This run uses the IHP SG13G2 PDK with a modified .lib file. The gates' delay, capacitance and power values were changed, so the results differ from those of the original IHP SG13G2. The other PDK files (.lef, .gds, wire RC) are unchanged.

### src/rtl/bp_pkg.sv
// Shared branch-prediction definitions: counter encoding, lookup-result struct,
// and the PC-to-index/tag helpers used by the BTB and the branch unit.
package bp_pkg;

    localparam int unsigned BP_PC_W = 32;

    localparam logic [1:0] SNT = 2'b00;
    localparam logic [1:0] WNT = 2'b01;
    localparam logic [1:0] WT  = 2'b10;
    localparam logic [1:0] ST  = 2'b11;

    typedef struct packed {
        logic               match;
        logic [1:0]         ctr;
        logic [BP_PC_W-1:0] target;
    } bp_pred_t;

    localparam bp_pred_t BP_PRED_CLR = '{match: 1'b0, ctr: SNT, target: {BP_PC_W{1'b0}}};

    // Word index; the caller narrows the result to idx_w bits.
    function automatic logic [BP_PC_W-1:0] idx_of(input logic [BP_PC_W-1:0] pc,
                                                  input int unsigned      idx_w);
        logic [BP_PC_W-1:0] mask_v;
        mask_v = (BP_PC_W'(1) << idx_w) - BP_PC_W'(1);
        return (pc >> 2) & mask_v;
    endfunction

    function automatic logic [BP_PC_W-1:0] tag_of(input logic [BP_PC_W-1:0] pc,
                                                  input int unsigned      idx_w);
        return pc >> (idx_w + 32'd2);
    endfunction

endpackage

### src/rtl/bp_shadow_reg.sv
// One shadow pipeline stage for a BTB lookup result: flush clears, stall holds,
// otherwise the stage loads. Flush wins over stall.
import bp_pkg::*;

module bp_shadow_reg (
    input  logic     clk,
    input  logic     rst,
    input  logic     flush_i,
    input  logic     stall_i,
    input  bp_pred_t d_i,
    output bp_pred_t q_o
);

    bp_pred_t q_q;
    bp_pred_t q_d;

    // Next-state selection for the stage.
    always_comb begin
        q_d = q_q;
        if (flush_i) begin
            q_d = BP_PRED_CLR;
        end else if (stall_i) begin
            q_d = q_q;
        end else begin
            q_d = d_i;
        end
    end

    // Stage register with synchronous reset.
    always_ff @(posedge clk) begin
        if (rst) begin
            q_q <= BP_PRED_CLR;
        end else begin
            q_q <= q_d;
        end
    end

    assign q_o = q_q;

endmodule

### src/rtl/branch_target_buffer.sv
// Direct-mapped BTB with 2-bit counters: same-cycle prediction in IF, result
// carried through IF/ID and ID/EX shadow stages to the branch unit in EX.
import bp_pkg::*;

module branch_target_buffer #(
    parameter int unsigned ENTRIES = 16,
    parameter int unsigned PC_W    = BP_PC_W
) (
    input  logic            clk,
    input  logic            rst,
    input  logic [PC_W-1:0] i_IF_PC,
    output logic            o_Pred_Taken,
    output logic [PC_W-1:0] o_Pred_NPC,
    input  logic            i_IFID_Stall,
    input  logic            i_IDEX_Stall,
    input  logic            i_Flush_IF_ID,
    input  logic            i_Flush_ID_EX,
    output logic            o_PcMatchValid,
    output logic [1:0]      o_CtrlIn,
    output logic [PC_W-1:0] o_Pred_Target_EX,
    input  logic            i_WriteEnable,
    input  logic [1:0]      i_CtrlOut,
    input  logic [PC_W-1:0] i_Upd_PC,
    input  logic [PC_W-1:0] i_Upd_Target
);

    localparam int unsigned IDX_W = $clog2(ENTRIES);
    localparam int unsigned TAG_W = PC_W - IDX_W - 2;

    logic [ENTRIES-1:0] valid_q;
    logic [ENTRIES-1:0] valid_d;
    logic [TAG_W-1:0]   tag_q    [ENTRIES];
    logic [PC_W-1:0]    target_q [ENTRIES];
    logic [1:0]         ctr_q    [ENTRIES];

    logic [IDX_W-1:0] lk_idx_s;
    logic [TAG_W-1:0] lk_tag_s;
    logic [IDX_W-1:0] up_idx_s;
    logic [TAG_W-1:0] up_tag_s;
    logic [PC_W-1:0]  pc_plus4_s;
    logic             hit_s;
    logic             upd_en_s;
    bp_pred_t         lookup_s;
    bp_pred_t         s1_s;
    bp_pred_t         s2_s;

    assign lk_idx_s   = IDX_W'(idx_of(i_IF_PC, IDX_W));
    assign lk_tag_s   = TAG_W'(tag_of(i_IF_PC, IDX_W));
    assign up_idx_s   = IDX_W'(idx_of(i_Upd_PC, IDX_W));
    assign up_tag_s   = TAG_W'(tag_of(i_Upd_PC, IDX_W));
    assign pc_plus4_s = i_IF_PC + PC_W'(4);
    assign upd_en_s   = i_WriteEnable & ~rst;

    // Lookup reads the arrays before this edge's update lands (read-before-write).
    always_comb begin
        hit_s    = valid_q[lk_idx_s] && (tag_q[lk_idx_s] == lk_tag_s);
        lookup_s = BP_PRED_CLR;
        if (hit_s) begin
            lookup_s.match  = 1'b1;
            lookup_s.ctr    = ctr_q[lk_idx_s];
            lookup_s.target = target_q[lk_idx_s];
        end else begin
            lookup_s.match  = 1'b0;
            lookup_s.ctr    = SNT;
            lookup_s.target = pc_plus4_s;
        end
    end

    assign o_Pred_Taken = lookup_s.match & lookup_s.ctr[1];
    assign o_Pred_NPC   = o_Pred_Taken ? lookup_s.target : pc_plus4_s;

    // Valid-bit next state: the update strobe sets the addressed entry.
    always_comb begin
        valid_d = valid_q;
        if (upd_en_s) begin
            valid_d[up_idx_s] = 1'b1;
        end else begin
            valid_d = valid_q;
        end
    end

    // Valid bits are the only array state cleared by reset.
    always_ff @(posedge clk) begin
        if (rst) begin
            valid_q <= {ENTRIES{1'b0}};
        end else begin
            valid_q <= valid_d;
        end
    end

    // Tag/target/counter payload, written verbatim from the branch unit.
    always_ff @(posedge clk) begin
        if (upd_en_s) begin
            tag_q[up_idx_s]    <= up_tag_s;
            target_q[up_idx_s] <= i_Upd_Target;
            ctr_q[up_idx_s]    <= i_CtrlOut;
        end
    end

    bp_shadow_reg u_s1 (
        .clk     (clk),
        .rst     (rst),
        .flush_i (i_Flush_IF_ID),
        .stall_i (i_IFID_Stall),
        .d_i     (lookup_s),
        .q_o     (s1_s)
    );

    bp_shadow_reg u_s2 (
        .clk     (clk),
        .rst     (rst),
        .flush_i (i_Flush_ID_EX),
        .stall_i (i_IDEX_Stall),
        .d_i     (s1_s),
        .q_o     (s2_s)
    );

    assign o_PcMatchValid   = s2_s.match;
    assign o_CtrlIn         = s2_s.ctr;
    assign o_Pred_Target_EX = s2_s.target;

endmodule
### config.mk
export PLATFORM = ihp-sg13g2
export DESIGN_NAME = branch_target_buffer
export DESIGN_NICKNAME = d
export VERILOG_FILES = /design/src/rtl/bp_pkg.sv /design/src/rtl/bp_shadow_reg.sv /design/src/rtl/branch_target_buffer.sv
export SDC_FILE = /design/constraint.sdc
export NUM_CORES = 1
export LEC_CHECK = 0
export BUFFER_PORTS_ARGS = -buffer_cell sg13g2_buf_2
export CAP_MARGIN = 20
export CORE_UTILIZATION = 60
export DETAILED_ROUTE_END_ITERATION = 10
export LIB_FILES = /design/modified/sg13g2_stdcell_typ_1p20V_25C.lib
export PLACE_DENSITY = 0.81
export SYNTH_ARGS = -nofsm -noshare
export SYNTH_HDL_FRONTEND = slang
export SYNTH_HIERARCHICAL = 1
export SYNTH_SLANG_ARGS = --single-unit
### constraint.sdc
create_clock -name clk -period 3.3 [get_ports clk]
set_input_delay 0.165 -clock clk [delete_from_list [all_inputs] [get_ports clk]]
set_output_delay 0.165 -clock clk [all_outputs]
set_load 0.05 [all_outputs]
### ihp-sg13g2_excerpts/config.mk
# Some lines of ihp-sg13g2/config.mk
# The design's config.mk overrides what is set with ?=.
export DONT_USE_CELLS += \
sg13g2_lgcp_1 \
sg13g2_sighold \
sg13g2_slgcp_1 \
sg13g2_dfrbp_2
export MIN_ROUTING_LAYER    ?= Metal2
export MAX_ROUTING_LAYER    ?= Metal5
### ihp-sg13g2_excerpts/tech.lef
# Some lines of ihp-sg13g2/lef/sg13g2_tech.lef
LAYER Metal2
  TYPE ROUTING ;
  DIRECTION VERTICAL ;
  PITCH 0.48 ;
  WIDTH 0.20 ;
END Metal2
LAYER Metal3
  TYPE ROUTING ;
  DIRECTION HORIZONTAL ;
  PITCH 0.42 ;
  WIDTH 0.20 ;
END Metal3
LAYER Metal4
  TYPE ROUTING ;
  DIRECTION VERTICAL ;
  PITCH 0.48 ;
  WIDTH 0.20 ;
END Metal4
LAYER Metal5
  TYPE ROUTING ;
  DIRECTION HORIZONTAL ;
  PITCH 0.42 ;
  WIDTH 0.20 ;
END Metal5
# Some lines of ihp-sg13g2/lef/sg13g2_stdcell.lef
SITE CoreSite
  CLASS CORE ;
  SIZE 0.48 BY 3.78 ;
END CoreSite
### ihp-sg13g2_excerpts/setRC.tcl
# Some lines of ihp-sg13g2/setRC.tcl
# kohm/um and pF/um, for estimates until the routed wires are extracted.
set_layer_rc -layer Metal2 -resistance 2.53519E-03 -capacitance 1.69121E-04
set_layer_rc -layer Metal3 -resistance 1.54329E-03 -capacitance 1.82832E-04
set_layer_rc -layer Metal4 -resistance 6.31424E-04 -capacitance 1.66454E-04
set_layer_rc -layer Metal5 -resistance 6.84051E-04 -capacitance 8.57431E-05
set_wire_rc -signal -resistance 2.07259E-03 -capacitance 1.73072E-04
set_wire_rc -clock -resistance 2.48603E-03 -capacitance 1.44812E-04
### ihp-sg13g2_excerpts/modified/cells.lib
/* Modified .lib (not the original IHP SG13G2 values) */
/* An excerpt, not the whole library; the values are the modified ones that the flow read. Cells:
   for some kinds of gate, the type with the most instances after synthesis of run 1. Some cells of
   the worst setup path after layout of run 1 are included. Some of that path's arcs have their
   delay table, with only the index points near the path's slews and loads. Of an arc's conditions,
   only those that set its delay on the path are kept. Further tables are examples, with their first
   few index points only. Everything else is left out. */
/* /design/modified/sg13g2_stdcell_typ_1p20V_25C.lib (modified) */
library (sg13g2_stdcell_typ_1p20V_25C) {
  delay_model : table_lookup;
  capacitive_load_unit (1,pf);
  leakage_power_unit : "1pW";
  time_unit : "1ns";
  voltage_unit : "1V";
  input_threshold_pct_fall : 50;
  input_threshold_pct_rise : 50;
  nom_voltage : 1.2;
  output_threshold_pct_fall : 50;
  output_threshold_pct_rise : 50;
  slew_lower_threshold_pct_fall : 20;
  slew_lower_threshold_pct_rise : 20;
  slew_upper_threshold_pct_fall : 80;
  slew_upper_threshold_pct_rise : 80;
  power_lut_template (POWER_7x7ds1) {
    variable_1 : input_transition_time;
    variable_2 : total_output_net_capacitance;
  }
  lu_table_template (TIMING_DELAY_7x7ds1) {
    variable_1 : input_net_transition;
    variable_2 : total_output_net_capacitance;
  }
  power_lut_template (passive_POWER_7x1ds1) {
    variable_1 : input_transition_time;
  }
  cell (sg13g2_a21oi_1) {
    area : 9.072;
    cell_leakage_power : 62.9624;
    pin (Y) {
      direction : "output";
      function : "!((A1*A2)+B1)";
    }
    pin (A1) {
      direction : "input";
      capacitance : 0.00358656;
    }
    pin (A2) {
      direction : "input";
      capacitance : 0.00362889;
    }
    pin (B1) {
      direction : "input";
      capacitance : 0.00342517;
    }
  }
  cell (sg13g2_a22oi_1) {
    area : 10.8486;
    pin (Y) {
      direction : "output";
      function : "!((A1*A2)+(B1*B2))";
      timing () {
        related_pin : "B1";
        timing_sense : negative_unate;
        timing_type : combinational;
        when : "(A1 * !A2)";
        cell_rise (TIMING_DELAY_7x7ds1) {
          index_1 ("0.0186, 0.0966");
          index_2 ("0.001, 0.0234");
          values ( \
            "0.051311, 0.170357", \
            "0.0788342, 0.202704" \
          );
        }
      }
    }
    pin (A1) {
      direction : "input";
      capacitance : 0.0036933;
    }
    pin (A2) {
      direction : "input";
      capacitance : 0.00368387;
    }
    pin (B1) {
      direction : "input";
      capacitance : 0.00361507;
    }
    pin (B2) {
      direction : "input";
      capacitance : 0.00358831;
    }
  }
  cell (sg13g2_and2_1) {
    area : 9.072;
    cell_leakage_power : 89.4465;
    pin (X) {
      direction : "output";
      function : "(A*B)";
      timing () {
        related_pin : "A";
        timing_sense : positive_unate;
        timing_type : combinational;
        cell_rise (TIMING_DELAY_7x7ds1) {
          index_1 ("0.0186, 0.0966, 0.174");
          index_2 ("0.001, 0.0234, 0.039");
          values ( \
            "0.108065, 0.220184, 0.29142", \
            "0.160534, 0.274239, 0.345351", \
            "0.194966, 0.310018, 0.381498" \
          );
        }
      }
    }
    pin (A) {
      direction : "input";
      capacitance : 0.00300022;
    }
    pin (B) {
      direction : "input";
      capacitance : 0.00299262;
    }
  }
  cell (sg13g2_buf_1) {
    area : 7.2576;
    cell_leakage_power : 58.468;
    pin (X) {
      direction : "output";
      function : "A";
      internal_power () {
        related_pin : "A";
        rise_power (POWER_7x7ds1) {
          index_1 ("0.0186, 0.0966, 0.174");
          index_2 ("0.001, 0.0234, 0.039");
          values ( \
            "0.00560013, 0.00600193, 0.00599161", \
            "0.00533419, 0.00566353, 0.00573879", \
            "0.00537142, 0.00561302, 0.00562147" \
          );
        }
      }
    }
    pin (A) {
      direction : "input";
      capacitance : 0.00233129;
    }
  }
  cell (sg13g2_buf_8) {
    area : 23.5872;
    pin (X) {
      direction : "output";
      function : "A";
      timing () {
        related_pin : "A";
        timing_sense : positive_unate;
        timing_type : combinational;
        cell_rise (TIMING_DELAY_7x7ds1) {
          index_1 ("0.0186, 0.0966, 0.174, 0.3294");
          index_2 ("0.001, 0.1872");
          values ( \
            "0.0564291, 0.129998", \
            "0.0946153, 0.169372", \
            "0.119459, 0.196199", \
            "0.155382, 0.23663" \
          );
        }
      }
    }
    pin (A) {
      direction : "input";
      capacitance : 0.00882275;
    }
  }
  cell (sg13g2_dfrbpq_1) {
    area : 48.9888;
    cell_leakage_power : 306.31;
    pin (Q) {
      direction : "output";
      function : "IQ";
      timing () {
        related_pin : "CLK";
        timing_sense : non_unate;
        timing_type : rising_edge;
        cell_rise (TIMING_DELAY_7x7ds1) {
          index_1 ("0.0186, 0.0966, 0.174");
          index_2 ("0.001, 0.0234");
          values ( \
            "0.236031, 0.33455", \
            "0.292763, 0.39215", \
            "0.331524, 0.430727" \
          );
        }
      }
    }
    pin (CLK) {
      direction : "input";
      capacitance : 0.00335131;
      internal_power () {
        rise_power (passive_POWER_7x1ds1) {
          index_1 ("0.0186, 0.0966, 0.174");
          values ( \
            "0.00927931, 0.00895482, 0.008977" \
          );
        }
      }
    }
    pin (D) {
      direction : "input";
      capacitance : 0.00171774;
    }
    pin (RESET_B) {
      direction : "input";
      capacitance : 0.00615486;
    }
    ff (IQ,IQN) {
      clear : "RESET_B'";
      clocked_on : "CLK";
      next_state : "D";
    }
  }
  cell (sg13g2_inv_1) {
    area : 5.4432;
    cell_leakage_power : 51.0326;
    pin (Y) {
      direction : "output";
      function : "!(A)";
      timing () {
        related_pin : "A";
        timing_sense : negative_unate;
        timing_type : combinational;
        cell_rise (TIMING_DELAY_7x7ds1) {
          index_1 ("0.0186, 0.0966");
          index_2 ("0.001, 0.0234, 0.039");
          values ( \
            "0.0193308, 0.0798031, 0.120449", \
            "0.0374434, 0.119736, 0.162001" \
          );
        }
      }
    }
    pin (A) {
      direction : "input";
      capacitance : 0.00398576;
    }
  }
  cell (sg13g2_mux2_1) {
    area : 18.144;
    cell_leakage_power : 135.486;
    pin (X) {
      direction : "output";
      function : "(!S*A0)+(S*A1)";
      timing () {
        related_pin : "S";
        timing_sense : negative_unate;
        timing_type : combinational;
        when : "(A0 * !A1)";
        cell_fall (TIMING_DELAY_7x7ds1) {
          index_1 ("0.0966, 0.174");
          index_2 ("0.001, 0.0234, 0.039");
          values ( \
            "0.202951, 0.280836, 0.32361", \
            "0.228054, 0.305801, 0.34875" \
          );
        }
      }
      internal_power () {
        related_pin : "S";
        rise_power (POWER_7x7ds1) {
          index_1 ("0.0186, 0.0966");
          index_2 ("0.001, 0.0234, 0.039");
          values ( \
            "0.00825986, 0.00860621, 0.00863123", \
            "0.00817674, 0.00850552, 0.00855867" \
          );
        }
      }
    }
    pin (A0) {
      direction : "input";
      capacitance : 0.00394838;
    }
    pin (A1) {
      direction : "input";
      capacitance : 0.00409615;
    }
    pin (S) {
      direction : "input";
      capacitance : 0.00717144;
    }
  }
  cell (sg13g2_nand2b_1) {
    area : 9.072;
    cell_leakage_power : 48.8748;
    pin (Y) {
      direction : "output";
      function : "!(!A_N*B)";
    }
    pin (A_N) {
      direction : "input";
      capacitance : 0.00266819;
    }
    pin (B) {
      direction : "input";
      capacitance : 0.00360019;
    }
  }
  cell (sg13g2_nand3_1) {
    area : 9.072;
    pin (Y) {
      direction : "output";
      function : "!(A*B*C)";
      timing () {
        related_pin : "C";
        timing_sense : negative_unate;
        timing_type : combinational;
        cell_fall (TIMING_DELAY_7x7ds1) {
          index_1 ("0.0186, 0.0966");
          index_2 ("0.001, 0.0234, 0.039");
          values ( \
            "0.0725819, 0.244492, 0.362513", \
            "0.105274, 0.284179, 0.402833" \
          );
        }
      }
    }
    pin (A) {
      direction : "input";
      capacitance : 0.00342693;
    }
    pin (B) {
      direction : "input";
      capacitance : 0.00358129;
    }
    pin (C) {
      direction : "input";
      capacitance : 0.00354521;
    }
  }
  cell (sg13g2_nor2_1) {
    area : 7.2576;
    cell_leakage_power : 38.1448;
    pin (Y) {
      direction : "output";
      function : "!(A+B)";
    }
    pin (A) {
      direction : "input";
      capacitance : 0.00370963;
    }
    pin (B) {
      direction : "input";
      capacitance : 0.00356125;
    }
  }
  cell (sg13g2_nor4_2) {
    area : 21.7728;
    pin (Y) {
      direction : "output";
      function : "!(A+B+C+D)";
      timing () {
        related_pin : "A";
        timing_sense : negative_unate;
        timing_type : combinational;
        cell_rise (TIMING_DELAY_7x7ds1) {
          index_1 ("0.174, 0.3294, 0.6408");
          index_2 ("0.001, 0.0468");
          values ( \
            "0.148715, 0.418704", \
            "0.170659, 0.451995", \
            "0.196169, 0.507941" \
          );
        }
      }
    }
    pin (A) {
      direction : "input";
      capacitance : 0.00702583;
    }
    pin (B) {
      direction : "input";
      capacitance : 0.00697494;
    }
    pin (C) {
      direction : "input";
      capacitance : 0.00691991;
    }
    pin (D) {
      direction : "input";
      capacitance : 0.00675144;
    }
  }
  cell (sg13g2_o21ai_1) {
    area : 9.072;
    cell_leakage_power : 65.8528;
    pin (Y) {
      direction : "output";
      function : "!((A1+A2)*B1)";
      timing () {
        related_pin : "B1";
        timing_sense : negative_unate;
        timing_type : combinational;
        when : "(!A1 * A2)";
        cell_fall (TIMING_DELAY_7x7ds1) {
          index_1 ("0.0966, 0.174, 0.3294");
          index_2 ("0.001, 0.0234");
          values ( \
            "0.0569638, 0.183045", \
            "0.0692157, 0.22051", \
            "0.0848911, 0.278284" \
          );
        }
      }
    }
    pin (A1) {
      direction : "input";
      capacitance : 0.00468645;
    }
    pin (A2) {
      direction : "input";
      capacitance : 0.00464343;
    }
    pin (B1) {
      direction : "input";
      capacitance : 0.00446139;
    }
  }
  cell (sg13g2_or2_1) {
    area : 9.072;
    cell_leakage_power : 74.6817;
    pin (X) {
      direction : "output";
      function : "(A+B)";
      timing () {
        related_pin : "B";
        timing_sense : positive_unate;
        timing_type : combinational;
        cell_fall (TIMING_DELAY_7x7ds1) {
          index_1 ("0.174, 0.3294");
          index_2 ("0.001, 0.0234");
          values ( \
            "0.140645, 0.207804", \
            "0.173712, 0.24389" \
          );
        }
      }
    }
    pin (A) {
      direction : "input";
      capacitance : 0.00362906;
    }
    pin (B) {
      direction : "input";
      capacitance : 0.00337677;
    }
  }
  cell (sg13g2_tiehi) {
    area : 7.2576;
    cell_leakage_power : 24.9684;
    pin (L_HI) {
      direction : "output";
      function : "1";
    }
  }
  cell (sg13g2_xnor2_1) {
    area : 14.5152;
    cell_leakage_power : 72.0638;
    pin (Y) {
      direction : "output";
      function : "!(A^B)";
      timing () {
        related_pin : "A";
        timing_sense : non_unate;
        timing_type : combinational;
        cell_rise (TIMING_DELAY_7x7ds1) {
          index_1 ("0.0186, 0.0966");
          index_2 ("0.001, 0.0234, 0.039");
          values ( \
            "0.056028, 0.192007, 0.284637", \
            "0.0843959, 0.22514, 0.318145" \
          );
        }
      }
    }
    pin (A) {
      direction : "input";
      capacitance : 0.00607153;
    }
    pin (B) {
      direction : "input";
      capacitance : 0.00549537;
    }
  }
}
(results with the modified .lib)
### Yosys cells after proc, flatten, opt, wreduce, memory -nomap -nowiden

Memories as Yosys holds them, arrays and structs flattened.
Cells that the tools add are included.

* register bits after elaboration: 86
* latch bits: 0
* bits in writable memories: 960
* memory bits (read-only): 0
* output and inout bits: 68
* word-level logic and storage cells: 31
* memories kept: 3

* $add $sub $neg: 1
* multiply operators: 0
* div/mod/pow operators: 0
* $lt $le $gt $ge: 3
* eq/ne operators: 1
* shifts and indexed selects: 0
* muxes and demuxes: 8
* bitwise logic cells: 4
* reduce and logical (&&, ||, !) cells: 4

Memories
* target_q: words 16, bits a word 32, rd ports 1, clocked after Yosys merged registers in 0, write ports 1, RTL line branch_target_buffer.sv:33 `logic [PC_W-1:0] target_q [ENTRIES];`
* tag_q: words 16, bits a word 26, rd ports 1, clocked after Yosys merged registers in 0, write ports 1, RTL line branch_target_buffer.sv:32 `logic [TAG_W-1:0] tag_q [ENTRIES];`
* ctr_q: words 16, bits a word 2, rd ports 1, clocked after Yosys merged registers in 0, write ports 1, RTL line branch_target_buffer.sv:34 `logic [1:0] ctr_q [ENTRIES];`

Operators with widths (number)
* $mux 35: 1
* $add 32x3->32 const B: 1
* $mux 32: 1
* $eq 26x26->1: 1
* $or 16x16->16: 1
* $lt 4x5->1 const B: 2
* $bmux 1 s4: 1
* $demux 1 s4: 1
* $ge 4x1->1 const B: 1
* $mux 1: 4
* $reduce_or 2->1: 2
* $and 1x1->1: 2
* $logic_and 1x1->1: 2
* $not 1->1: 1

### Logic depth before layout (Yosys ltp)

Gate-level depths: netlist of run 1.

* depth after elaboration: 6
* gate-level depth with buffers: 16

### Cells and area by module

The synthesis of run 1 kept the hierarchy.

Modules (own cells, without submodules)
* branch_target_buffer: times used 1, cells an instance 2959, area each 83369.4 sq um, sequential area each 47813.1 sq um
* bp_shadow_reg: times used 2, cells an instance 154, area each 2941.1 sq um, sequential area each 1714.6 sq um

### Least setup slack after synthesis of run 1

No wires, ideal clock.

* kind: input port to output port
* from: input port i_IF_PC[5]
* to: output port o_Pred_NPC[30]
* arrival: 2.252 ns
* path slack: 0.883 ns
* stages: 12
* cells stage by stage: buf_8 and4_1 buf_8 nand4_1 buf_4 nor3_2 and4_1 and4_1 buf_2 nand4_1 xnor2_1 mux2_1

* word-level cells in the longest chain between the ends: 6
* elaborated cells on any way between the ends: 11

RTL lines
* start, declared: RTL line branch_target_buffer.sv:11 `input logic [PC_W-1:0] i_IF_PC,`
* $mem_v2 16x26 or $bmux 1 s4 (tied branches)
* $eq 26x26->1 or $mux 1 (tied branches): RTL line branch_target_buffer.sv:56 `hit_s = valid_q[lk_idx_s] && (tag_q[lk_idx_s] == lk_tag_s);`
* $logic_and 1x1->1: RTL line branch_target_buffer.sv:56
* $mux 35: RTL line branch_target_buffer.sv:58 `if (hit_s) begin`
* $and 1x1->1: RTL line branch_target_buffer.sv:69 `assign o_Pred_Taken = lookup_s.match & lookup_s.ctr[1];`
* $mux 32 (*): RTL line branch_target_buffer.sv:70 `assign o_Pred_NPC = o_Pred_Taken ? lookup_s.target : pc_plus4_s;`
* end, declared: RTL line branch_target_buffer.sv:13 `output logic [PC_W-1:0] o_Pred_NPC,`

Mark *: on every way between the ends. The rest lies on a longest branch, timed or not. The select of a mux whose other input is x is not followed.

### Final worst setup path of run 1

* from: input port i_IF_PC[2]
* to: output port o_Pred_NPC[23]

The elaborated chain is that of the path after synthesis.

### Cells and area after synthesis of run 1, for the excerpt's cell types

Instances and area
* mux2_1: number 1054, total area 19123.8 sq um
* dfrbpq_1: number 1046, total area 51242.3 sq um
* buf_1: number 294, total area 2133.7 sq um
* nand2b_1: number 100, total area 907.2 sq um
* a21oi_1: number 74, total area 671.3 sq um
* nor2_1: number 66, total area 479.0 sq um
* xnor2_1: number 42, total area 609.6 sq um
* buf_8: number 29, total area 684.0 sq um
* nand3_1: number 21, total area 190.5 sq um
* o21ai_1: number 14, total area 127.0 sq um
* a22oi_1: number 12, total area 130.2 sq um
* inv_1: number 10, total area 54.4 sq um
* and2_1: number 7, total area 63.5 sq um
* or2_1: number 5, total area 45.4 sq um
* tiehi: number 3, total area 21.8 sq um
* nor4_2: number 1, total area 21.8 sq um
* other types (19): number 489, total area 12746.2 sq um
* all cells: number 3267, total area 89251.7 sq um

### Cell delays on the worst setup path of the routed design of run 1

With extracted wires. A load is pins plus wire; the timer also models wire resistance, so a delay can differ from the table's value at that load.

* kind: input port to output port
* arrival at the input port: 0.1650 ns

Arc by arc
* buf_2: arc A to X, edges rise to rise, wire delay to the input 0.0000 ns, input slew 0.0001 ns, fanout 8, load 0.1081 pF, arc delay 0.2019 ns
* buf_8: arc A to X, edges rise to rise, wire delay to the input 0.0044 ns, input slew 0.2267 ns, fanout 8, load 0.0874 pF, arc delay 0.1664 ns
* buf_2: arc A to X, edges rise to rise, wire delay to the input 0.0010 ns, input slew 0.0623 ns, fanout 5, load 0.0871 pF, arc delay 0.2057 ns
* mux4_1: arc S0 to X, edges rise to fall, wire delay to the input 0.0011 ns, input slew 0.1846 ns, fanout 1, load 0.0046 pF, arc delay 0.3249 ns
* a22oi_1: arc B1 to Y, edges fall to rise, wire delay to the input 0.0000 ns, input slew 0.0524 ns, fanout 1, load 0.0052 pF, arc delay 0.0859 ns
* nand3_1: arc C to Y, edges rise to fall, wire delay to the input 0.0000 ns, input slew 0.0824 ns, fanout 2, load 0.0221 pF, arc delay 0.2662 ns
* or2_1: arc B to X, edges fall to fall, wire delay to the input 0.0006 ns, input slew 0.2558 ns, fanout 1, load 0.0040 pF, arc delay 0.1672 ns
* a221oi_1: arc A2 to Y, edges fall to rise, wire delay to the input 0.0000 ns, input slew 0.0376 ns, fanout 1, load 0.0147 pF, arc delay 0.2236 ns
* o21ai_1: arc B1 to Y, edges rise to fall, wire delay to the input 0.0003 ns, input slew 0.2175 ns, fanout 2, load 0.0198 pF, arc delay 0.2102 ns
* nor4_2: arc A to Y, edges fall to rise, wire delay to the input 0.0004 ns, input slew 0.1812 ns, fanout 1, load 0.0109 pF, arc delay 0.2079 ns
* buf_8: arc A to X, edges rise to rise, wire delay to the input 0.0001 ns, input slew 0.1567 ns, fanout 8, load 0.0775 pF, arc delay 0.1426 ns
* buf_2: arc A to X, edges rise to rise, wire delay to the input 0.0009 ns, input slew 0.0554 ns, fanout 8, load 0.0674 pF, arc delay 0.1740 ns
* mux2_1: arc S to X, edges rise to fall, wire delay to the input 0.0006 ns, input slew 0.1448 ns, fanout 1, load 0.0104 pF, arc delay 0.2513 ns
* buf_2: arc A to X, edges fall to fall, wire delay to the input 0.0002 ns, input slew 0.0728 ns, fanout 1, load 0.0557 pF, arc delay 0.1597 ns

* arrival: 2.9633 ns
* required time: 3.1350 ns
* path slack: 0.1717 ns

(results with the modified .lib)
==> results of run 1 <==
[power groups by stage]
stage / Combinational (mW) / Clock [mW] / Sequential [mW]
5_1_grt: 3.61 / 12.6 / 18.1
2_1_floorplan: 2.61 / 0 / 17.7
3_3_place_gp: 3.16 / 0 / 17.9
4_1_cts: 3.32 / 12.2 / 17.9
6_report: 3.35 / 12.2 / 17.9
3_5_place_dp: 3.23 / 0 / 18.0
[layer usage]
layer	GRT usage	wire (um)	vias up
Metal5	0	0	-
Metal3	0.2036	77760	422
Metal4	0.0008697	3112	0
Metal1	-	-	15080
Metal2	0.3020	92290	13860
[how the worst min path moves through the flow]
stage / slack [ns] / depth (start not counted) / start / endpoint
finish: 0.07 / 2 / i_Upd_PC[28] / tag_q[14][22]
global route: 0.01 / 2 / i_Upd_PC[28] / tag_q[14][22]
CTS: 0.002 / 2 / i_Upd_Target[7] / target_q[6][7]
detailed placement: 0.41 / 2 / valid_q[1] / valid_q[1]
global placement: 0.40 / 2 / valid_q[1] / valid_q[1]
floorplan: 0.38 / 2 / valid_q[1] / valid_q[1]
[layout make-up]
| class | instances | area [um^2] | share of cell area |
|---|---|---|---|
| multi-input combinational | 1830 | 34220 | 0.3169 |
| sequential | 1046 | 51240 | 0.4746 |
| clock inverter | 1 | 7.258 | 0.00006722 |
| timing repair buffer | 713 | 6548 | 0.06065 |
| tie | 1046 | 7591 | 0.07031 |
| inverter | 11 | 61.69 | 0.0005714 |
| clock buffer | 183 | 8301 | 0.07688 |
[sequential cells by signal, summed over array words and instances, names as in the netlist]
| register | count |
|---|---|
| ctr_q | 32 |
| tag_q | 416 |
| target_q | 512 |
| u_s1/q_o | 35 |
| u_s2/q_o | 35 |
| valid_q | 16 |
[kinds of logic (layout without fill, tap and decap cells)]
| kind of cell | count (synthesis) | after routing | share of synthesized area |
|---|---|---|---|
| xor+xnor | 56 | 56 | 0.009107 |
| compound gates | 109 | 109 | 0.01181 |
| simple gates | 341 | 341 | 0.03257 |
| mux | 1324 | 1324 | 0.3295 |
| flops | 1046 | 1046 | 0.5741 |
| buf+inv | 388 | 908 | 0.04261 |
| other cells | 3 | 1046 | 0.0002439 |
[metrics by stage]
stage / hold slack, ns / std cells
finish: 0.07034 / 4830
floorplan: 0.3836 / 4310
detailed placement: 0.4090 / 4590
global route: 0.01499 / 4830
global placement: 0.4013 / 4590
CTS: 0.002396 / 4824
[worst max-delay path: cells and delay by family]
| family | cells | cell delay (ns) |
|---|---|---|
| and+or+nand+nor | 3 | 0.65 |
| AOI/OAI and AO/OA | 3 | 0.52 |
| muxes | 2 | 0.57 |
| buffers and inverters | 6 | 1.05 |
[cell usage in the layout (no fill, tap or decap), types with 12 or more instances in the layout]
| cell | netlist | routed |
|---|---|---|
| mux4_1 | 270 | 270 |
| nand4_1 | 12 | 12 |
| buf_16 | 7 | 183 |
| nand2_1 | 94 | 94 |
| a21oi_1 | 74 | 74 |
| buf_2 | 14 | 242 |
| nand3_1 | 21 | 21 |
| o21ai_1 | 14 | 14 |
| xnor2_1 | 42 | 42 |
| dfrbpq_1 | 1046 | 1046 |
| mux2_1 | 1054 | 1054 |
| a22oi_1 | 12 | 12 |
| nand2b_1 | 100 | 100 |
| buf_1 | 294 | 382 |
| buf_4 | 33 | 14 |
| xor2_1 | 14 | 14 |
| tiehi | 3 | 1046 |
| nor2_1 | 66 | 66 |
| buf_8 | 29 | 21 |
| dlygate4sd3_1 | 0 | 54 |
[cell usage after synthesis, types with 14 or more instances]
cell / instances
buf_4: 33
nand2_1: 94
mux2_1: 1054
xnor2_1: 42
mux4_1: 270
buf_8: 29
dfrbpq_1: 1046
a21oi_1: 74
o21ai_1: 14
buf_2: 14
nand2b_1: 100
nor2_1: 66
xor2_1: 14
nand3_1: 21
buf_1: 294
[timing repair]
item                                    4_1_cts  5_1_grt
endpoints found under the hold margin       118       11
pin swaps                                     0        6
resized for setup                             2        1
setup buffers                                 0        2
hold buffers                                 50        4
endpoints found under the setup margin       29       31
==> results.md, run 1 <==
* Slowest-stage cell, CP: mux4_1
* Number of max-fanout violations in the final report at 1
* Final Power at 33.41 mW
* Dominant synthesized flop cell: dfrbpq_1
* Max Cap Viol at 0
* Tap cells at 0
* Synth Instances at 3,267
* Area of the mapped netlist at 89,250 um^2
* DR vias at 29.36k
* Syn Area/Cell at 27.32 um^2
* Share of layout cells above drive strength 1 at 0.09689
* CTS max path bufs at 4
* Internal power at 26.68 mW
* Nets at 4,933
* DR iter-0 viols at 1,375
* Mean number of vias per cell at 6.079
* Synthesis-stage register bit count at 1,046
* Final HPWL DP at 128,500 um
* TNS Setup at 0 ns
* Per-cell routed wire length at 35.85 um
* Ant. Diodes at 0
* Post-Route Utilization at 0.7346
* Hold Crit Class: primary input to register
* Die Height at 420.7 um
* Max-slew headroom at 0.6500
* Clock network fraction of total power at 0.364
* CP required at 3.13 ns
* Leakage power at 1602 nW
* Reg2reg start: tag_q[14][10]
* Die Wd at 420.7 um
* Sequential Power Share at 0.536
* Worst Reg2Reg Path Length in Cells at 12
* R2R Setup Slk at 0.59 ns
* Initial antenna violation count at 0
* Post-synth top area share at 0.5741
* Distinct cells, synth at 35
* Crit path to: o_Pred_NPC[23]
* Status: complete, but fails checks
* Post-route ant nets at 0
* Critical path class: primary input to primary output
* Critical path peak fanout at 8
* Slew Viols, Final at 0
* Critical Path Start: i_IF_PC[2]
* Ys Warns at 5
* Reg2Reg Capture Point: u_s1/q_o[13]
* Fin area at 108,000 um^2
* Slew @ Worst Pin at 0.8775 ns
* Num CTS Buffers at 180
* Clock transition at path regs at 0.02 ns
* Worst Setup Start Kind: primary input
* Final setup margin at 0.1717 ns
* Worst-skew pair later-pin latency at 0.42 ns
* DR pass1 iterations at 5
* # clock sinks at 1,046
* Starting Density at 0.6073
* Cell taking the most area after synthesis: dfrbpq_1
* IO Pins at 173
* Clock skew at 0.01706 ns
* First-pass GRT wire length at 254,100 um
* Sw Share at 0.2016
* Clock H-tree levels at 5
* Hold Vio Cnt, Final at 0
* Critical path's most frequent cell: buf_2
* Port buffer count at 170
* Synth top area cells: dfrbpq_1, mux2_1, mux4_1, buf_1, nand2b_1
* Synthesis-to-finish area growth at 20.97%
* Site Rows at 101
* Final min period at 3.128 ns
* Die area at 177,000 um^2
* Largest net degree at the start of global routing at 17
* RSZ-0062 raised after global routing: false
* Max frequency at 319.7 MHz
* Post-synthesis sequential area ratio at 0.5741
* FILL cells at 5,441
* Place WS at -0.1126 ns
* Crit. End Element: primary output
* CP max stage delay at 0.32 ns
* DP Area at 98,730 um^2
* Fin crit share at 0.9480
* TritonCTS clock tree: built
* Maximum vdd ir drop at 7844 uV
* Final WL at 173,200 um
* Vias in the first global route at 31.60k
* GRT Residual Overflow at 0
* Failing checks: max-fanout violations
* PwrDens at 309.5 nW/um^2
* Worst-path cell chain: buf_2, buf_8, buf_2, mux4_1, a22oi_1, nand3_1, or2_1, a221oi_1, o21ai_1, nor4_2, buf_8, buf_2, mux2_1, buf_2
* CORE AREA at 147,000 um^2
* P_sw at 6.735 mW
* GP Congestion at 0.4659
* CP arrival at 2.96 ns
* DR DRC count at 0
* CTS root buffer: buf_16
* Combinational share of power at 0.100
* GR Util All Layers at 0.1245
* Finish-stage setup viols at 0
No activity file was read; power rests on OpenSTA's default activity.
==> run 2, diff against run 1 <==
--- a/config.mk
+++ b/config.mk
@@ -6,10 +6,10 @@
 export NUM_CORES = 1
 export LEC_CHECK = 0
-export BUFFER_PORTS_ARGS = -buffer_cell sg13g2_buf_2
 export CAP_MARGIN = 20
 export CORE_UTILIZATION = 60
 export DETAILED_ROUTE_END_ITERATION = 10
+export DONT_BUFFER_PORTS = 1
 export LIB_FILES = /design/modified/sg13g2_stdcell_typ_1p20V_25C.lib
-export PLACE_DENSITY = 0.81
+export PLACE_DENSITY = 0.8
 export SYNTH_ARGS = -nofsm -noshare
 export SYNTH_HDL_FRONTEND = slang
==> constraint.sdc (replaced) <==
create_clock -name clk -period 3.3 [get_ports clk]
set_input_delay 0 -clock clk [delete_from_list [all_inputs] [get_ports clk]]
set_output_delay 0 -clock clk [all_outputs]
set_load 0.05 [all_outputs]
(results with the modified .lib)
==> run 2 against run 1 <==
  * Critical path depth rose by 2
  * Hold slack about the same
  * Critical path type is now register to register
  * Setup slack gained 0.27 ns
  * The flow still finishes with violations (max-fanout violations)
  * Largest cell class unchanged
  * Sequential share of layout area rose by 0.26 points
  * Global-route usage down 0.33 points
  * Die area unchanged
  * Routed wire length grew 1.6%
  * Clock skew shrank 0.0044 ns
  * Sequential power is essentially flat
  * Register-to-register slack got worse by 0.15 ns
  * Total power down 0.26%
  * Count of clock-buffer cells in the layout did not move
==> results.md, run 2 (synthesis gave the netlist of run 1 again) <==
* Slew Viols, Final at 0 (unchanged)
* CTS max path bufs at 4 (unchanged)
* Initial antenna violation count at 5 (was 0)
* Fin crit share at 0.8658 (was 0.9480)
* Clock H-tree levels at 5 (unchanged)
* Synthesis-to-finish area growth at 20.30% (was 20.97%)
* Die area at 177,000 um^2 (unchanged)
* Hold Crit Class: primary input to register (unchanged)
* Combinational share of power at 0.098 (was 0.100)
* Maximum vdd ir drop at 5463 uV (was 7844 uV)
* Clock transition at path regs at 0.03 ns (was 0.02 ns)
* Wl on Metal2 at 91,100 um (was 92,290 um)
* # clock sinks at 1,046 (unchanged)
* Final setup margin at 0.4427 ns (was 0.1717 ns)
* Critical path peak fanout at 8 (unchanged)
* DR iter-0 viols at 1,389 (was 1,375)
* DR DRC count at 0 (unchanged)
* DR pass1 iterations at 5 (unchanged)
* Final min period at 2.857 ns (was 3.128 ns)
* Final WL at 176,000 um (was 173,200 um)
* GR Util All Layers at 0.1212 (was 0.1245)
* Worst Setup Start Kind: register (was primary input)
* GP Congestion at 0.4616 (was 0.4659)
* Per-cell routed wire length at 37.67 um (was 35.85 um)
* FILL cells at 5,468 (was 5,441)
* Mean number of vias per cell at 6.255 (was 6.079)
* Top reg by flops: target_q (unchanged)
* GRT Residual Overflow at 0 (unchanged)
* P_sw at 6.644 mW (was 6.735 mW)
* Max Cap Viol at 0 (unchanged)
* Starting Density at 0.6073 (unchanged)
* Die Height at 420.7 um (unchanged)
* Multi-input gate area at 34,200 um^2 (was 34,220 um^2)
* Metal4 routed WL at 3814 um (was 3112 um)
* CP arrival at 3.08 ns (was 2.96 ns)
* Tap cells at 0 (unchanged)
* Crit. End Element: register (was primary output)
* Failing checks: max-fanout violations (unchanged)
* Share of layout cells above drive strength 1 at 0.06211 (was 0.09689)
* Num CTS Buffers at 180 (unchanged)
* Internal power at 26.68 mW (about the same)
* CORE AREA at 147,000 um^2 (unchanged)
* Max-slew headroom at 0.6364 (was 0.6500)
* Max reg flops at 512 (unchanged)
* Leading cell type in the layout, fill and taps excluded: mux2_1 (unchanged)
* Nets at 4,756 (was 4,933)
* Max frequency at 350.0 MHz (was 319.7 MHz)
* Place WS at -0.2917 ns (was -0.1126 ns)
* First-pass GRT wire length at 247,500 um (was 254,100 um)
* Clock network fraction of total power at 0.365 (was 0.364)
* Critical path class: register to register (was primary input to primary output)
* Worst hold slack at 0.07040 ns (was 0.07034 ns)
* PwrDens at 310.4 nW/um^2 (was 309.5 nW/um^2)
* Sequential Power Share at 0.537 (was 0.536)
* Post-route ant nets at 0 (unchanged)
* Die Wd at 420.7 um (unchanged)
* Clock skew at 0.01266 ns (was 0.01706 ns)
* Port buffer count at 0 (was 170)
* Vias in the first global route at 30.41k (was 31.60k)
* Status: complete, but fails checks (unchanged)
* Sw Share at 0.1993 (was 0.2016)
* Largest regs: target_q x512, tag_q x416 (unchanged)
* Finish-stage setup viols at 0 (unchanged)
* Commonest non-fill, non-tap cells in the layout: mux2_1, dfrbpq_1, tiehi (unchanged)
* Storage cell area at 51,240 um^2 (unchanged)
* Hold Vio Cnt, Final at 0 (unchanged)
* Site Rows at 101 (unchanged)
* Slew @ Worst Pin at 0.9116 ns (was 0.8775 ns)
* Final HPWL DP at 114,500 um (was 128,500 um)
* TritonCTS clock tree: built (unchanged)
* WL Metal3 at 80,920 um (was 77,760 um)
* DR vias at 29.22k (was 29.36k)
* Number of max-fanout violations in the final report at 4 (was 1)
* Leakage power at 1618 nW (was 1602 nW)
* IO Pins at 173 (unchanged)
* CP required at 3.52 ns (was 3.13 ns)
* Worst-skew pair later-pin latency at 0.41 ns (was 0.42 ns)
* Largest net degree at the start of global routing at 270 (was 17)
* CTS root buffer: buf_16 (unchanged)
[run 2: changes by cell type in the layout (fill, tap and decap cells not counted), sizes merged]
cell,before,now
antennanp,0,19
dlygate4sd3,54,91
buf,842,628
[run 2: path summary, 6_finish.rpt]
path,start,to,slack (ns),cells after the start
hold reg to reg,valid_q[8],valid_q[8],0.43,2
setup / recovery,tag_q[5][9],u_s1/q_o[31],0.44,16
hold / removal,i_Upd_PC[3],target_q[8][14],0.07,3
setup reg to reg,tag_q[5][9],u_s1/q_o[31],0.44,16
[run 2: through the flow]
| step | setup TNS [ns] | utilization | cells | total power, mW | cell area, um^2 |
|---|---|---|---|---|---|
| 4_1_cts | -0.4823 | 0.7208 | 4486 | 33.19 | 105900 |
| 6_report | 0 | 0.7306 | 4672 | 33.33 | 107400 |
| 3_5_place_dp | -10.33 | 0.6533 | 4205 | 20.89 | 96020 |
| 3_3_place_gp | -2.963 | 0.6533 | 4205 | 20.75 | 96020 |
| 2_1_floorplan | 0 | - | 4310 | 20.28 | 96820 |
| 5_1_grt | -1.502 | 0.7306 | 4672 | 34.23 | 107400 |
[run 2: area by class of cell]
class	instances	area share
Sequential cell	1046	0.4772
Multi-Input combinational cell	1830	0.3185
Clock buffer	183	0.07731
Tie cell	1046	0.07070
Timing Repair Buffer	536	0.05460
Antenna cell	19	0.0009632
Inverter	11	0.0005745
Clock inverter	1	0.00006759
[run 2: worst max-delay path: stages (launching register included)]
cell and delay (ns):
dfrbpq_1 0.28, mux4_1 0.26, a22oi_1 0.10, nand3_1 0.30, xor2_1 0.21, a221oi_1 0.15, nand4_1 0.18, buf_2 0.12
buf_1 0.06, buf_1 0.06, buf_1 0.07, nor4_1 0.23, buf_8 0.18, buf_8 0.10, mux2_1 0.19, nand2b_1 0.07
a21oi_1 0.08
[run 2: what timing repair did]
item | 4_1_cts | 5_1_grt
gates cloned | 0 | 1
setup buffers | 8 | 3
resized for setup | 9 | 3
endpoints found under the hold margin | 1046 | 2
pin swaps | 3 | 2
hold buffers | 89 | 2
endpoints found under the setup margin | 32 | 68
[run 2: power by group through the flow]
stage / Clock, mW / Combinational [mW] / Sequential [mW]
after detailed placement: 0 / 2.90 / 18.0
after floorplan: 0 / 2.61 / 17.7
after CTS: 12.1 / 3.16 / 17.9
after global routing: 12.6 / 3.58 / 18.1
after global placement: 0 / 2.82 / 17.9
final: 12.2 / 3.26 / 17.9
[run 2: per-layer routing]
layer / part of all wire / up-vias / global-route usage
Metal1: - / 14750 / -
Metal2: 0.52 / 13980 / 0.2872
Metal3: 0.46 / 479 / 0.2029
Metal4: 0.022 / 15 / 0.001739
Metal5: 0.00082 / - / 0.0001534
==> run 3, diff against run 2 <==
Clock period 3.3 ns to 3 ns, I/O delays scaled along.
(results with the modified .lib)
==> run 3 against run 2 <==
  * The flow still finishes with violations (max-fanout violations)
  * Setup slack worse by 0.36 ns
  * Cell count increased by 2.5%
  * Clock power up 9.8%
  * Hold slack worse by 0.032 ns
  * Via count rose by 1.8%
  * Sequential power grew 10%
  * Register-to-register slack got worse by 0.21 ns
  * Critical path depth did not move
  * First-iteration DRC count grew 12%
==> results.md, run 3 (synthesis gave the netlist of run 1 again) <==
* Number of max-fanout violations in the final report at 1 (was 4)
* Post-route ant nets at 0 (unchanged)
* Slew @ Worst Pin at 0.7937 ns (was 0.9116 ns)
* Clock skew at 0.01824 ns (was 0.01266 ns)
* Final Power at 36.88 mW (was 33.33 mW)
* Failing checks: max-fanout violations (unchanged)
* RSZ-0062 raised after global routing: true
* Starting Density at 0.6073 (unchanged)
* Critical path class: primary input to primary output (was register to register)
* Largest regs: target_q x512, tag_q x416 (unchanged)
* Leakage power at 1595 nW (was 1618 nW)
* Max-slew headroom at 0.6835 (was 0.6364)
* Critical path peak fanout at 36 (was 8)
* Slew Viols, Final at 0 (unchanged)
* Synthesis-to-finish area growth at 21.56% (was 20.30%)
* TritonCTS clock tree: built (unchanged)
* Nets at 4,873 (was 4,756)
* Max reg flops at 512 (unchanged)
* Hold Vio Cnt, Final at 0 (unchanged)
* Final min period at 2.918 ns
* Die Height at 420.7 um (unchanged)
* IO Pins at 173 (unchanged)
* DR vias at 29.75k (was 29.22k)
* Die area at 177,000 um^2 (unchanged)
* Fin crit share at 0.9727
* DR pass1 iterations at 5 (unchanged)
* GR Util All Layers at 0.1272 (was 0.1212)
* Clock transition at path regs at 0.03 ns (about the same)
* Finish-stage setup viols at 0 (unchanged)
* Max Cap Viol at 0 (unchanged)
* Commonest non-fill, non-tap cells in the layout: mux2_1, dfrbpq_1, tiehi (unchanged)
* GRT Residual Overflow at 0 (unchanged)
* CORE AREA at 147,000 um^2 (unchanged)
* Clock H-tree levels at 5 (unchanged)
* TNS Setup at 0 ns (unchanged)
* Status: complete, but fails checks (unchanged)
* Num CTS Buffers at 180 (unchanged)
* Max frequency at 342.7 MHz
* Initial antenna violation count at 5 (unchanged)
* DR DRC count at 0 (unchanged)
* Worst-skew pair later-pin latency at 0.42 ns (was 0.41 ns)
* DR iter-0 viols at 1,552 (was 1,389)
* # clock sinks at 1,046 (unchanged)
* CP arrival at 2.92 ns (was 3.08 ns)
* Site Rows at 101 (unchanged)
* Leading cell type in the layout, fill and taps excluded: mux2_1 (unchanged)
* CTS max path bufs at 4 (unchanged)
* Per-cell routed wire length at 38.01 um (was 37.67 um)
* Final WL at 182,000 um (was 176,000 um)
* Die Wd at 420.7 um (unchanged)
* CP required at 3.00 ns (was 3.52 ns)
* Vias in the first global route at 31.29k (was 30.41k)
* Largest net degree at the start of global routing at 192 (was 270)
* Worst Setup Start Kind: primary input (was register)
* FILL cells at 5,417 (was 5,468)
* Hold Crit Class: primary input to register (unchanged)
* Maximum vdd ir drop at 7329 uV (was 5463 uV)
* Final HPWL DP at 121,600 um (was 114,500 um)
* Share of layout cells above drive strength 1 at 0.07568 (was 0.06211)
* Mean number of vias per cell at 6.213 (was 6.255)
* Port buffer count at 0 (unchanged)
* GP Congestion at 0.4700 (was 0.4616)
* PwrDens at 339.9 nW/um^2 (was 310.4 nW/um^2)
* Crit. End Element: primary output (was register)
* CTS root buffer: buf_16 (unchanged)
* First-pass GRT wire length at 258,400 um (was 247,500 um)
* Tap cells at 0 (unchanged)
* Top reg by flops: target_q (unchanged)
-- run 3: changes by cell type in the layout (fill, tap and decap cells not counted) --
cell | before | now
nor4_2 | 2 | 3
buf_2 | 35 | 74
mux2_1 | 1051 | 1053
dlygate4sd3_1 | 91 | 100
nor2_1 | 66 | 65
nor4_1 | 10 | 9
nor3_2 | 1 | 3
buf_1 | 348 | 386
mux2_2 | 3 | 1
buf_8 | 46 | 56
buf_16 | 190 | 183
nor2_2 | 1 | 2
buf_4 | 9 | 37
nor3_1 | 9 | 7
-- run 3: repair_timing --
action | CTS | global route
hold endpoints to repair | 1046 | 1
gates cloned | 0 | 0
hold buffers | 99 | 1
setup buffers | 0 | 2
pin swaps | 0 | 4
resized for setup | 22 | 11
setup endpoints to repair | 68 | 32
-- run 3: report_power, final --
group	switching, mW	total [mW]	internal (mW)
clock network	4.72	13.4	8.71
registers	1.11	19.7	18.6
logic	1.59	3.74	2.14
total	7.42	36.9	29.5
-- run 3: per-layer routing --
layer   wire, um  GRT usage  vias to the layer above  part of all wire
Metal1         -          -                    14980                 -
Metal2     93560     0.3008                    14220              0.51
Metal3     84150     0.2135                      544              0.46
Metal4      4165   0.001880                       12             0.023
Metal5       147          0                        -           0.00081
-- run 3: path summary, 6_finish.rpt --
check | startpoint | cells after the start | end | slack, ns
setup reg to reg | tag_q[12][15] | 12 | u_s1/q_o[9] | 0.23
hold / removal | i_IF_PC[4] | 4 | u_s1/q_o[4] | 0.04
setup / recovery | i_IF_PC[2] | 16 | o_Pred_NPC[19] | 0.08
hold reg to reg | valid_q[1] | 2 | valid_q[1] | 0.42
-- run 3: cell type report --
class	count	area [um^2]	share of cell area
Sequential cell	1046	51240	0.4723
Tie cell	1046	7591	0.06997
Antenna cell	19	103.4	0.0009532
Clock inverter	1	7.258	0.00006689
Multi-Input combinational cell	1830	34230	0.3155
Clock buffer	183	8301	0.07651
Inverter	11	61.69	0.0005686
Timing Repair Buffer	653	6964	0.06418
-- run 3: stage by stage --
step	setup WS (ns)	hold WS (ns)	instances	util	area, um^2
floorplan	0.7576	0.2465	4310	-	96820
global placement	-1.094	0.1252	4288	0.6591	96860
detailed placement	-1.788	0.1281	4329	0.6611	97160
CTS	0.009287	0.0001947	4611	0.7291	107200
global route	-0.2149	0.002227	4782	0.7380	108500
finish	0.08187	0.03829	4789	0.7382	108500
-- run 3: worst max-delay path, stage by stage --
cell and delay, ns:
buf_8 0.09, buf_8 0.11, buf_1 0.19, buf_1 0.28
buf_2 0.23, mux4_1 0.22, nand2b_1 0.10, nand4_1 0.24
a21o_1 0.16, a221oi_1 0.15, nand4_1 0.26, nor4_2 0.22
buf_8 0.18, buf_8 0.11, mux2_1 0.22, buf_8 0.11
